`src/rtl/gecko_print_arbiter.sv`:
```
// Merges per-core 8-bit print streams into one tagged byte stream through per-channel FIFOs,
// a round-robin (optionally line-atomic) arbiter and a registered output stage; also keeps sticky core status.
module gecko_print_arbiter #(
    parameter int NUM_CHANNELS = 4,
    parameter int FIFO_DEPTH   = 16,
    parameter int ID_WIDTH     = 2,
    parameter int LINE_MODE    = 0
) (
    input  logic                      clk,
    input  logic                      rst,
    input  logic [NUM_CHANNELS-1:0]   in_valid,
    output logic [NUM_CHANNELS-1:0]   in_ready,
    input  logic [8*NUM_CHANNELS-1:0] in_data,
    output logic                      out_valid,
    input  logic                      out_ready,
    output logic [7:0]                out_data,
    output logic [ID_WIDTH-1:0]       out_id,
    input  logic [NUM_CHANNELS-1:0]   faulted_flags,
    input  logic [NUM_CHANNELS-1:0]   finished_flags,
    input  logic                      status_clear,
    output logic [NUM_CHANNELS-1:0]   fault_sticky,
    output logic                      any_faulted,
    output logic                      all_finished
);

    localparam int SEL_W = (NUM_CHANNELS > 1) ? $clog2(NUM_CHANNELS) : 1;
    localparam int PTR_W = $clog2(FIFO_DEPTH);
    localparam int CNT_W = PTR_W + 1;
    localparam logic [CNT_W-1:0] FULL_CNT = CNT_W'(FIFO_DEPTH);
    localparam logic [SEL_W-1:0] LAST_CH  = SEL_W'(NUM_CHANNELS - 1);
    localparam logic [7:0]       NEWLINE  = 8'h0A;

    logic [7:0]              r_mem   [NUM_CHANNELS][FIFO_DEPTH];
    logic [PTR_W-1:0]        r_wptr  [NUM_CHANNELS];
    logic [PTR_W-1:0]        r_rptr  [NUM_CHANNELS];
    logic [CNT_W-1:0]        r_count [NUM_CHANNELS];
    logic [NUM_CHANNELS-1:0] w_push;
    logic [NUM_CHANNELS-1:0] w_pop;
    logic [NUM_CHANNELS-1:0] w_nonempty;
    logic [SEL_W-1:0]        r_rr_ptr;
    logic [SEL_W-1:0]        r_lock_ch;
    logic                    r_locked;
    logic [SEL_W-1:0]        w_sel;
    logic [SEL_W-1:0]        w_cand;
    logic                    w_found;
    logic                    w_load;
    logic [7:0]              w_rd_data;
    logic                    r_out_valid;
    logic [7:0]              r_out_data;
    logic [ID_WIDTH-1:0]     r_out_id;
    logic [NUM_CHANNELS-1:0] r_fault_sticky;

    // Ready looks only at the registered count, so a pop in the same cycle never frees a slot early.
    always_comb begin
        for (int c = 0; c < NUM_CHANNELS; c++) begin
            w_nonempty[c] = (r_count[c] != '0);
            in_ready[c]   = !rst && (r_count[c] != FULL_CNT);
            w_push[c]     = in_valid[c] && in_ready[c];
        end
    end

    always_comb begin
        w_found = 1'b0;
        w_sel   = '0;
        w_cand  = '0;
        if ((LINE_MODE != 0) && r_locked) begin
            w_found = w_nonempty[r_lock_ch];
            w_sel   = r_lock_ch;
        end else begin
            for (int k = 0; k < NUM_CHANNELS; k++) begin
                w_cand = SEL_W'((int'(r_rr_ptr) + k) % NUM_CHANNELS);
                if (!w_found && w_nonempty[w_cand]) begin
                    w_found = 1'b1;
                    w_sel   = w_cand;
                end
            end
        end
        w_load       = w_found && (!r_out_valid || out_ready);
        w_pop        = '0;
        w_pop[w_sel] = w_load;
        w_rd_data    = r_mem[w_sel][r_rptr[w_sel]];
    end

    // NOTE: FIFO storage has no reset; emptiness is defined by the pointers and counts alone.
    always_ff @(posedge clk) begin
        for (int c = 0; c < NUM_CHANNELS; c++) begin
            if (w_push[c]) r_mem[c][r_wptr[c]] <= in_data[8*c +: 8];
        end
    end

    // NOTE: all state below uses non-blocking assignments so every register samples pre-edge values.
    always_ff @(posedge clk or posedge rst) begin
        if (rst) begin
            for (int c = 0; c < NUM_CHANNELS; c++) begin
                r_wptr[c]  <= '0;
                r_rptr[c]  <= '0;
                r_count[c] <= '0;
            end
        end else begin
            for (int c = 0; c < NUM_CHANNELS; c++) begin
                if (w_push[c]) r_wptr[c] <= r_wptr[c] + 1'b1;
                if (w_pop[c])  r_rptr[c] <= r_rptr[c] + 1'b1;
                if (w_push[c] && !w_pop[c])      r_count[c] <= r_count[c] + 1'b1;
                else if (!w_push[c] && w_pop[c]) r_count[c] <= r_count[c] - 1'b1;
            end
        end
    end

    always_ff @(posedge clk or posedge rst) begin
        if (rst) begin
            r_out_valid <= 1'b0;
            r_out_data  <= '0;
            r_out_id    <= '0;
            r_rr_ptr    <= '0;
            r_lock_ch   <= '0;
            r_locked    <= 1'b0;
        end else if (w_load) begin
            r_out_valid <= 1'b1;
            r_out_data  <= w_rd_data;
            r_out_id    <= ID_WIDTH'(w_sel);
            r_rr_ptr    <= (w_sel == LAST_CH) ? '0 : w_sel + 1'b1;
            r_lock_ch   <= w_sel;
            r_locked    <= (LINE_MODE != 0) && (w_rd_data != NEWLINE);
        end else if (out_ready) begin
            r_out_valid <= 1'b0;
        end
    end

    // A fault seen in the same cycle as a clear must survive the clear.
    always_ff @(posedge clk or posedge rst) begin
        if (rst) r_fault_sticky <= '0;
        else     r_fault_sticky <= (r_fault_sticky & ~{NUM_CHANNELS{status_clear}}) | faulted_flags;
    end

    assign out_valid    = r_out_valid;
    assign out_data     = r_out_data;
    assign out_id       = r_out_id;
    assign fault_sticky = r_fault_sticky;
    assign any_faulted  = |r_fault_sticky;
    assign all_finished = (&finished_flags) && !(|w_nonempty) && !r_out_valid;

endmodule

```
`config.mk`:
```
export PLATFORM = asap7
export DESIGN_NAME = gecko_print_arbiter
export DESIGN_NICKNAME = d
export VERILOG_FILES = /design/src/rtl/gecko_print_arbiter.sv
export SDC_FILE = /design/constraint.sdc
export NUM_CORES = 1
export LEC_CHECK = 0
export ABC_AREA = 1
export CORE_UTILIZATION = 69
export CORNER = TC
export DETAILED_ROUTE_END_ITERATION = 16
export DONT_BUFFER_PORTS = 1
export GPL_TIMING_DRIVEN = 0
export PLACE_DENSITY = 0.88
export SYNTH_ARGS = -nofsm -noshare
export SYNTH_HDL_FRONTEND = slang
export SYNTH_SLANG_ARGS = --single-unit
```
`constraint.sdc`:
```
# times in ps, capacitances in fF
create_clock -name clk -period 1110 [get_ports clk]
set_input_delay 111 -clock clk [delete_from_list [all_inputs] [get_ports clk]]
set_output_delay 111 -clock clk [all_outputs]
set_load 10 [all_outputs]
```
==> flow_summary.ini, run 1 <==
[logic_synthesis]
synth_top_cells_by_area = DFFHQNx1, NAND2x1, NOR2x1
netlist_instances = 3627
ys.flop_type = DFFHQNx1
ys_async_sr_fraction_pct = 11.88
synth_cell_types = 37
syn_avg_cell_area_um2 = 0.1228
synth-seq-cells = 581
seq_area_frac_synth_pct = 39.40
ys.warnings.count = 1
synth_top_area_cell = DFFHQNx1
yosysTopAreaCellShare_pct = 33.52
synth_area_um2 = 445.3

[timing]
period_share_pct = 58.33
hold_violations = 0
rsz0062_at_grt = no
max_slew_margin_pct = 51.48
period_needed_ps = 647.5
max_freq_mhz = 1544
tightest_slew_ps = 155.3
clock_skew_ps = 18.03
drv_slew = 0
setup_viol = 0
fin_tns_setup_ps = 0

[critical_path]
arrival_ps = 724
cp-end-kind = flip-flop
path_class = reg2reg
cp.required_ps = 1187
start_kind = flip-flop
crit_path_max_fanout = 10

[global_routing]
grt_use_total_pct = 17.25
grt_overflow = 0
grt_max_degree = 32
grt_first_pass_wirelength_um = 16110
grt_pass1_vias = 28150

[drt]
drt_iter0_drc = 522
first_pass_iters = 4
wl_um = 11140
dr_total_vias = 31730
drc = 0
drtAntennaViolNets = 0
wire_per_inst_um = 2.796
routed_via_density = 7.961

[clocking]
cts_root_buf = BUFx8
numCtsBuffers = 30
cts_buffer_depth = 3
clk_latency_ps = 111
clkSinkCount = 581
cts_tree = built
postCtsHoldBufs = 0
cts_resized = 0
cts.reportedPaths.clkPinSlew_ps = 17
cts.htree.levels = 1
cts_setup_buffers = 0

[layout]
area_growth_pct = 5.346
n_antenna_cell = 0
final_layout_size_suffix_gt1_share_pct = 23.10
fin_nets = 3781

[floorplan]
std_cell_rows = 93
io_pins = 69
coreArea_um2 = 635.9
initial_core_util_pct = 70.03
die_x_um = 27.41
die_area_um2 = 751.0
die_y_um = 27.41

[placement]
portBuffers = 0
dp_hpwl_um = 8490
place_congestion = 0.6989

[run_status]
status = completed

[run]
maxCapViolations = 0

[min_path]
min_path_type = in2reg
synthesized netlist by cell type, types with 2 or more instances:
master and n:
NAND2x1 627, NOR2x1 580, DFFHQNx1 512, OA21x2 453, AO21x1 317, INVx1 314, BUFx2 256, OAI21x1 168
AOI21x1 105, OR3x1 82, DFFASRHQNx1 69, XOR2x2 44, AND2x2 15, BUFx3 15, AND3x1 7, AOI211x1 7
NOR3x1 5, BUFx4f 4, FAx1 4, MAJx2 4, OAI22x1 4, OR4x1 4, AND5x1 3, AO22x1 3
BUFx5 3, INVx2 3, NAND2x2 3, NAND3x1 3, XNOR2x2 3, BUFx4 2, NOR2x2 2
logic make-up (layout without fill, tap and decap cells):
family | count (synthesis) | in the layout | synth area share, %
other | 1 | 69 | 0.009822
adder cells (fa/ha/maj) | 8 | 8 | 0.3012
flip-flops | 581 | 581 | 39.40
buffers and inverters | 598 | 656 | 7.857
AO/OA/AOI/OAI | 1059 | 1059 | 24.32
AND/OR/NAND/NOR | 1333 | 1333 | 26.42
XOR/XNOR | 47 | 47 | 1.693
flip-flops by register name (all words and copies together), names as in the netlist:
| signal | flops |
|---|---|
| r_wptr | 16 |
| r_mem | 512 |
| out_data | 8 |
| r_rptr | 16 |
| fault_sticky | 4 |
| out_id | 2 |
| r_rr_ptr | 2 |
| out_valid | 1 |
| r_count | 20 |
layout by cell type (no fill, tap or decap), types with 5 or more instances in the layout:
| master | count |
|---|---|
| INVx1 | 313 |
| INVx3 | 5 |
| AOI211x1 | 7 |
| AND2x2 | 15 |
| DFFHQNx1 | 512 |
| BUFx16f | 30 |
| BUFx3 | 15 |
| XOR2x2 | 44 |
| AO21x1 | 317 |
| OR3x1 | 82 |
| OAI21x1 | 168 |
| TIEHIx1 | 69 |
| AOI21x1 | 105 |
| NAND2x1 | 627 |
| BUFx4f | 6 |
| OA21x2 | 453 |
| NOR3x1 | 5 |
| NOR2x1 | 580 |
| BUFx2 | 262 |
| AND3x1 | 7 |
| DFFASRHQNx1 | 69 |
| BUFx10 | 7 |
critical path, stage by stage (launching register included):
cell         delay [ps]
DFFASRHQNx1          84
NAND2x1              32
NOR2x1               31
AOI21x1              27
NOR2x1               29
NAND2x2              24
INVx1                25
NAND3x1              35
NOR2x1               19
AOI21x1              33
BUFx3                43
BUFx3                43
BUFx2                58
OAI21x1              35
AOI21x1              21
OAI21x1              12
AOI21x1              19
OAI21x1              13
OAI21x1              17
stage by stage:
step	instances	util (%)	setup slack [ps]	hold slack (ps)	instance area [um^2]
2_1_floorplan	3695	-	438.9	56.23	448.3
3_3_place_gp	3928	71.57	299.8	58.37	455.1
3_5_place_dp	3930	71.67	481.7	58.33	455.8
4_1_cts	3986	73.77	476.6	1.140	469.2
5_1_grt	3986	73.77	456.2	1.390	469.2
6_report	3986	73.77	462.5	4.066	469.2
layer usage:
| layer | wire length (um) | track usage [%] | vias up |
|---|---|---|---|
| M6 | 4 | 0 | 4 |
| M1 | - | - | 11630 |
| M2 | 3432 | 37.03 | 17350 |
| M7 | 9 | 0.1108 | - |
| M5 | 474 | 4.696 | 12 |
| M4 | 1458 | 3.894 | 292 |
| M3 | 5763 | 37.90 | 2449 |
layout make-up:
class | instances | area [um^2]
multi-input combinational | 2447 | 234.9
sequential | 581 | 175.5
fill | 3247 | 166.8
buffer | 280 | 21.00
inverter | 318 | 14.01
clock buffer | 48 | 12.48
tap | 233 | 6.794
tie | 69 | 3.018
clock inverter | 8 | 0.9040
timing repair buffer | 2 | 0.6415
worst paths after layout:
kind | from | depth (start not counted) | slack (ps) | endpoint
max | r_count[2] | 18 | 463 | out_data[6]
min | faulted_flags[2] | 1 | 4 | fault_sticky[2]
max reg2reg | r_count[2] | 18 | 463 | out_data[6]
min reg2reg | out_id[1] | 1 | 59 | out_id[1]
max in group asynchronous | rst | 2 | 1017 | r_wptr[0]
min in group asynchronous | rst | 1 | 6 | r_count[13]
Power of run 1 is left out: the tool's default activity adds up to more than one toggle a clock period on the data nets, which glitch-free logic cannot reach.
==> run 2, diff against run 1 <==
--- a/config.mk
+++ b/config.mk
@@ -6,12 +6,12 @@
 export NUM_CORES = 1
 export LEC_CHECK = 0
 export ABC_AREA = 1
-export CORE_UTILIZATION = 69
+export CORE_UTILIZATION = 64
 export CORNER = TC
 export DETAILED_ROUTE_END_ITERATION = 16
 export DONT_BUFFER_PORTS = 1
 export GPL_TIMING_DRIVEN = 0
-export PLACE_DENSITY = 0.88
+export PLACE_DENSITY = 0.82
 export SYNTH_ARGS = -nofsm -noshare
 export SYNTH_HDL_FRONTEND = slang
 export SYNTH_SLANG_ARGS = --single-unit
==> constraint.sdc (replaced) <==
# times in ps, capacitances in fF
create_clock -name clk -period 655 [get_ports clk]
set_input_delay 65.5 -clock clk [delete_from_list [all_inputs] [get_ports clk]]
set_output_delay 65.5 -clock clk [all_outputs]
set_load 10 [all_outputs]
==> flow_summary.ini, run 2 (synthesis gave the netlist of run 1 again) <==
[timing]
rsz0062_at_grt = no
period_share_pct = 97.70
max_freq_mhz = 1563
clock_skew_ps = 13.12
setup_viol = 0
hold_violations = 0
period_needed_ps = 640.0
setup_ws_ps = 15.03
drv_slew = 0
tightest_slew_ps = 159.9
max_slew_margin_pct = 50.04

[drt]
drt_iter0_drc = 796
wl_m4_um = 1359
wire_per_inst_um = 2.786
top_layer = M6
drc = 0
drtAntennaViolNets = 0
first_pass_iters = 5
dr_wl_m3_um = 5826
wl_um = 11310
dr_total_vias = 31300
wirelength_m2_um = 3806
routed_via_density = 7.709

[clocking]
clk_latency_ps = 108
cts_root_buf = BUFx8
numCtsBuffers = 31
cts_tree = built
clkSinkCount = 581
cts.reportedPaths.clkPinSlew_ps = 24
cts_buffer_depth = 3
cts.htree.levels = 1

[layout]
largest_reg_flops = 512
n_antenna_cell = 0
final_layout_size_suffix_gt1_share_pct = 24.39
layout_common_cells = NAND2x1, NOR2x1, DFFHQNx1, OA21x2, BUFx2
area_growth_pct = 6.400
final_area_um2 = 473.9
fin_nets = 3845
layout_commonest_cell = NAND2x1

[critical_path]
path_class = reg2reg
cp.required_ps = 737
crit_path_max_fanout = 10
start_kind = flip-flop
r2r_slack_ps = 15
crit_start = r_count[2]
r2r-start = r_count[2]
reg2reg_depth = 19
r2r-end = out_data[5]
arrival_ps = 722
cp-end-kind = flip-flop

[global_routing]
grt_pass1_vias = 27290
grt_overflow = 0
grt_use_total_pct = 16.56
grt_first_pass_wirelength_um = 16140
grt_max_degree = 26

[floorplan]
std_cell_rows = 97
die_x_um = 28.38
die_area_um2 = 805.4
die_y_um = 28.38
coreArea_um2 = 690.2
io_pins = 69
initial_core_util_pct = 64.53

[min_path]
min_path_type = in2reg
hp-start = in_data[27]
hold_depth = 2
whs_endpoint = r_mem[3][115]

[run_status]
status = completed

[placement]
dp_hpwl_um = 8427
place_congestion = 0.6607
portBuffers = 0
place_area_um2 = 456.1
preCtsSetupSlack_ps = 27.93

[run]
maxCapViolations = 0
==> run 2: final cells by class <==
type                            count  area, um^2
Buffer                            280       21.01
Clock buffer                       49       12.52
Clock inverter                      8      0.6561
Fill cell                        3767       216.3
Inverter                          318       14.01
Multi-Input combinational cell   2447       234.9
Sequential cell                   581       175.5
Tap cell                          243       7.086
Tie cell                           69       3.018
Timing Repair Buffer               65       5.234
==> run 2: timing repair <==
item,4_1_cts,5_1_grt
setup buffers,0,0
endpoints found under the setup margin,0,3
hold endpoints to repair,45,6
resized for setup,0,1
hold buffers,58,5
==> run 2: critical path, stage by stage (launching register included) <==
cell	delay, ps
DFFASRHQNx1	84
NAND2x1	31
NOR2x1	31
AOI21x1	25
NOR2x1	27
NAND2x2	23
INVx1	25
NOR2x1	25
NOR2x1	16
AOI21x1	28
BUFx3	44
BUFx3	39
BUFx2	48
NAND2x1	17
AO21x1	32
NAND2x1	18
AOI211x1	29
OAI21x1	23
NOR2x1	18
OAI21x1	16
==> run 2: layer usage <==
metal	up-vias	GRT usage, %
M7	-	0
M6	0	0
M5	4	2.833
M4	187	3.110
M3	1990	36.23
M2	17360	38.01
M1	11760	-
==> run 2: through the flow <==
stage	hold slack, ps	TNS, ps	utilization [%]	instances
2_1_floorplan	56.23	0	-	3695
3_3_place_gp	58.53	-38336	65.99	3938
3_5_place_dp	59.13	0	66.08	3940
4_1_cts	0.3866	0	68.60	4055
5_1_grt	1.367	0	68.66	4060
6_report	5.099	0	68.66	4060
==> run 2: worst max-delay path by stage <==
stage / cells after the start / endpoint / slack, ps
2_1_floorplan: 10 / r_mem[3][29] / 29
4_1_cts: 18 / out_data[6] / 19
6_report: 19 / out_data[5] / 15
3_3_place_gp: 10 / r_mem[0][63] / -109
5_1_grt: 19 / out_data[4] / 3
3_5_place_dp: 18 / out_data[5] / 28
Power of run 2 is left out for the same reason.
==> run 3, diff against run 2 <==
--- a/config.mk
+++ b/config.mk
@@ -5,7 +5,7 @@
 export SDC_FILE = /design/constraint.sdc
 export NUM_CORES = 1
 export LEC_CHECK = 0
-export ABC_AREA = 1
+export ABC_AREA = 0
 export CORE_UTILIZATION = 64
 export CORNER = TC
 export DETAILED_ROUTE_END_ITERATION = 16
==> constraint.sdc (replaced) <==
# times in ps, capacitances in fF
create_clock -name clk -period 655 [get_ports clk]
set_input_delay 131 -clock clk [delete_from_list [all_inputs] [get_ports clk]]
set_output_delay 131 -clock clk [all_outputs]
set_load 10 [all_outputs]
==> flow_summary.ini, run 3 <==
[timing]
period_share_pct = 92.08
period_needed_ps = 603.1
max_slew_margin_pct = 60.40
tightest_slew_ps = 126.7
setup_viol = 0
clock_skew_ps = 15.78
drv_slew = 0
fin_tns_setup_ps = 0
holdWs_ps = 10.43
rsz0062_at_grt = no
max_freq_mhz = 1658
hold_violations = 0
setup_ws_ps = 51.85

[logic_synthesis]
syn_avg_cell_area_um2 = 0.1346
ys_async_sr_fraction_pct = 11.88
synth_top_area_cell = DFFHQNx1
synth_top_cells_by_area = DFFHQNx1, AO21x1, NOR2x1
synth_cell_types = 47
synth_area_um2 = 410.7
synth-seq-cells = 581
ys.warnings.count = 1
seq_area_frac_synth_pct = 42.72
ys.flop_type = DFFHQNx1
netlist_instances = 3052
synth_most_common_cell = AO21x1
yosysTopAreaCellShare_pct = 36.35
ys_top_cells_by_count = AO21x1, NOR2x1, DFFHQNx1, BUFx2, NAND2x1

[placement]
portBuffers = 0
dp_hpwl_um = 9053
place_congestion = 0.6986
place_area_um2 = 420.5
preCtsSetupSlack_ps = 29.36

[critical_path]
reg2reg_depth = 16
start_kind = flip-flop
r2r-end = r_count[18]
crit_path_max_fanout = 10
arrival_ps = 691
path_class = reg2reg
cp-end-kind = flip-flop
r2r_slack_ps = 52
r2r-start = r_count[12]
cp.required_ps = 743

[drt]
drt_iter0_drc = 1227
wl_um = 12440
wire_per_inst_um = 3.646
routed_via_density = 9.164
drtAntennaViolNets = 0
first_pass_iters = 5
dr_total_vias = 31260
drc = 0

[clocking]
postCtsHoldBufs = 0
cts.reportedPaths.clkPinSlew_ps = 18
cts.htree.levels = 1
clk_latency_ps = 112
cts_root_buf = BUFx8
cts_buffer_depth = 3
cts_tree = built
clkSinkCount = 581
cts_setup_buffers = 0
numCtsBuffers = 31
cts_resized = 0

[layout]
fin_nets = 3207
regArea_um2 = 175.5
fillers = 3118
layout_common_cells = AO21x1, NOR2x1, DFFHQNx1, BUFx2, NAND2x1
layout_commonest_cell = AO21x1
largest_reg_flops = 512
n_antenna_cell = 0
final_layout_size_suffix_gt1_share_pct = 19.60
fin_util_pct = 68.53
multi_input_area_um2 = 209.2
area_growth_pct = 5.901
final_area_um2 = 434.9

[min_path]
min_path_type = in2reg
hold_depth = 1
whs_endpoint = out_valid
hp-start = out_ready

[floorplan]
initial_core_util_pct = 64.72
std_cell_rows = 93
coreArea_um2 = 634.6
io_pins = 69
die_x_um = 27.33
die_area_um2 = 747.0
die_y_um = 27.33

[run_status]
status = completed

[global_routing]
grt_first_pass_wirelength_um = 17200
grt_max_degree = 71
grt_use_total_pct = 19.53
grt_overflow = 0
grt_pass1_vias = 26560

[run]
maxCapViolations = 0

[pwr]
power.leakage_nw = 327.7
p_per_area_nw_per_um2 = 15880
peakVddDrop_uv = 5069
==> run 3: changes by cell type after synthesis, moves of 47 or more <==
cell     before  now
NAND2x1     627  127
OA21x2      453   33
AO21x1      317  649
INVx1       314   88
OAI21x1     168   10
AND3x1        7  103
AND2x2       15  101
AO221x1       1   72
OR3x1        82   20
AO32x1        0   55
OA211x2       0   47
==> run 3: worst max-delay path by stage <==
stage	start	end	slack (ps)	cells after the start
global route	r_count[12]	r_count[18]	40	16
floorplan	rst	r_count[8]	104	11
global placement	rst	r_mem[2][62]	33	9
detailed placement	rst	r_count[8]	29	11
CTS	r_count[12]	r_count[18]	58	16
finish	r_count[12]	r_count[18]	52	16
==> run 3: cell type report <==
| type | instances | share of cell area, % |
|---|---|---|
| buffer | 290 | 5.089 |
| clock buffer | 49 | 2.964 |
| clock inverter | 7 | 0.2112 |
| inverter | 88 | 0.8884 |
| multi-input combinational | 2092 | 48.10 |
| sequential | 581 | 40.34 |
| tap | 233 | 1.562 |
| tie | 69 | 0.6940 |
| timing repair buffer | 2 | 0.1475 |
==> run 3: stage by stage <==
| stage | total power (W) | cells |
|---|---|---|
| after floorplan | 0.005394 | 3120 |
| after global placement | 0.005965 | 3353 |
| after detailed placement | 0.006013 | 3353 |
| after CTS | 0.006783 | 3409 |
| after global routing | 0.006997 | 3411 |
| final | 0.006907 | 3411 |
==> run 3: critical path, stage by stage, from the launching register on <==
cell and delay, ps:
DFFASRHQNx1 85, AND5x1 62, OA31x2 41, OAI21x1 31
BUFx3 40, AND3x1 21, BUFx3 23, BUFx3 33
OR3x1 35, BUFx2 31, AND2x2 34, MAJx2 33
FAx1 27, AND3x1 33, INVx1 10, NAND2x1 12
XNOR2x2 24
==> run 3: cells by family after synthesis <==
logic type | after synthesis | share of synthesized area [%]
AO/OA/AOI/OAI | 1063 | 27.26
AND/OR/NAND/NOR | 977 | 21.64
flip-flops | 581 | 42.72
buffers and inverters | 378 | 6.327
XOR/XNOR | 44 | 1.718
adder cells (fa/ha/maj) | 8 | 0.3266
other | 1 | 0.01065
==> run 3: per-layer routing <==
layer | global-route usage (%) | share of wire, % | up-vias | routed length [um]
M7 | 0.1132 | 0.13 | - | 16
M6 | 0 | 0.23 | 6 | 28
M5 | 6.293 | 5.4 | 28 | 670
M4 | 8.798 | 20 | 498 | 2438
M3 | 38.48 | 46 | 3369 | 5765
M2 | 42.45 | 28 | 16660 | 3516
M1 | - | - | 10700 | -
==> run 3: power by group <==
part | internal (W) | switching, W
combinational | 0.00167 | 0.00195
sequential | 0.00202 | 0.000460
clock | 0.000420 | 0.000378
total | 0.00412 | 0.00279
(Power assumes the default switching activity.)
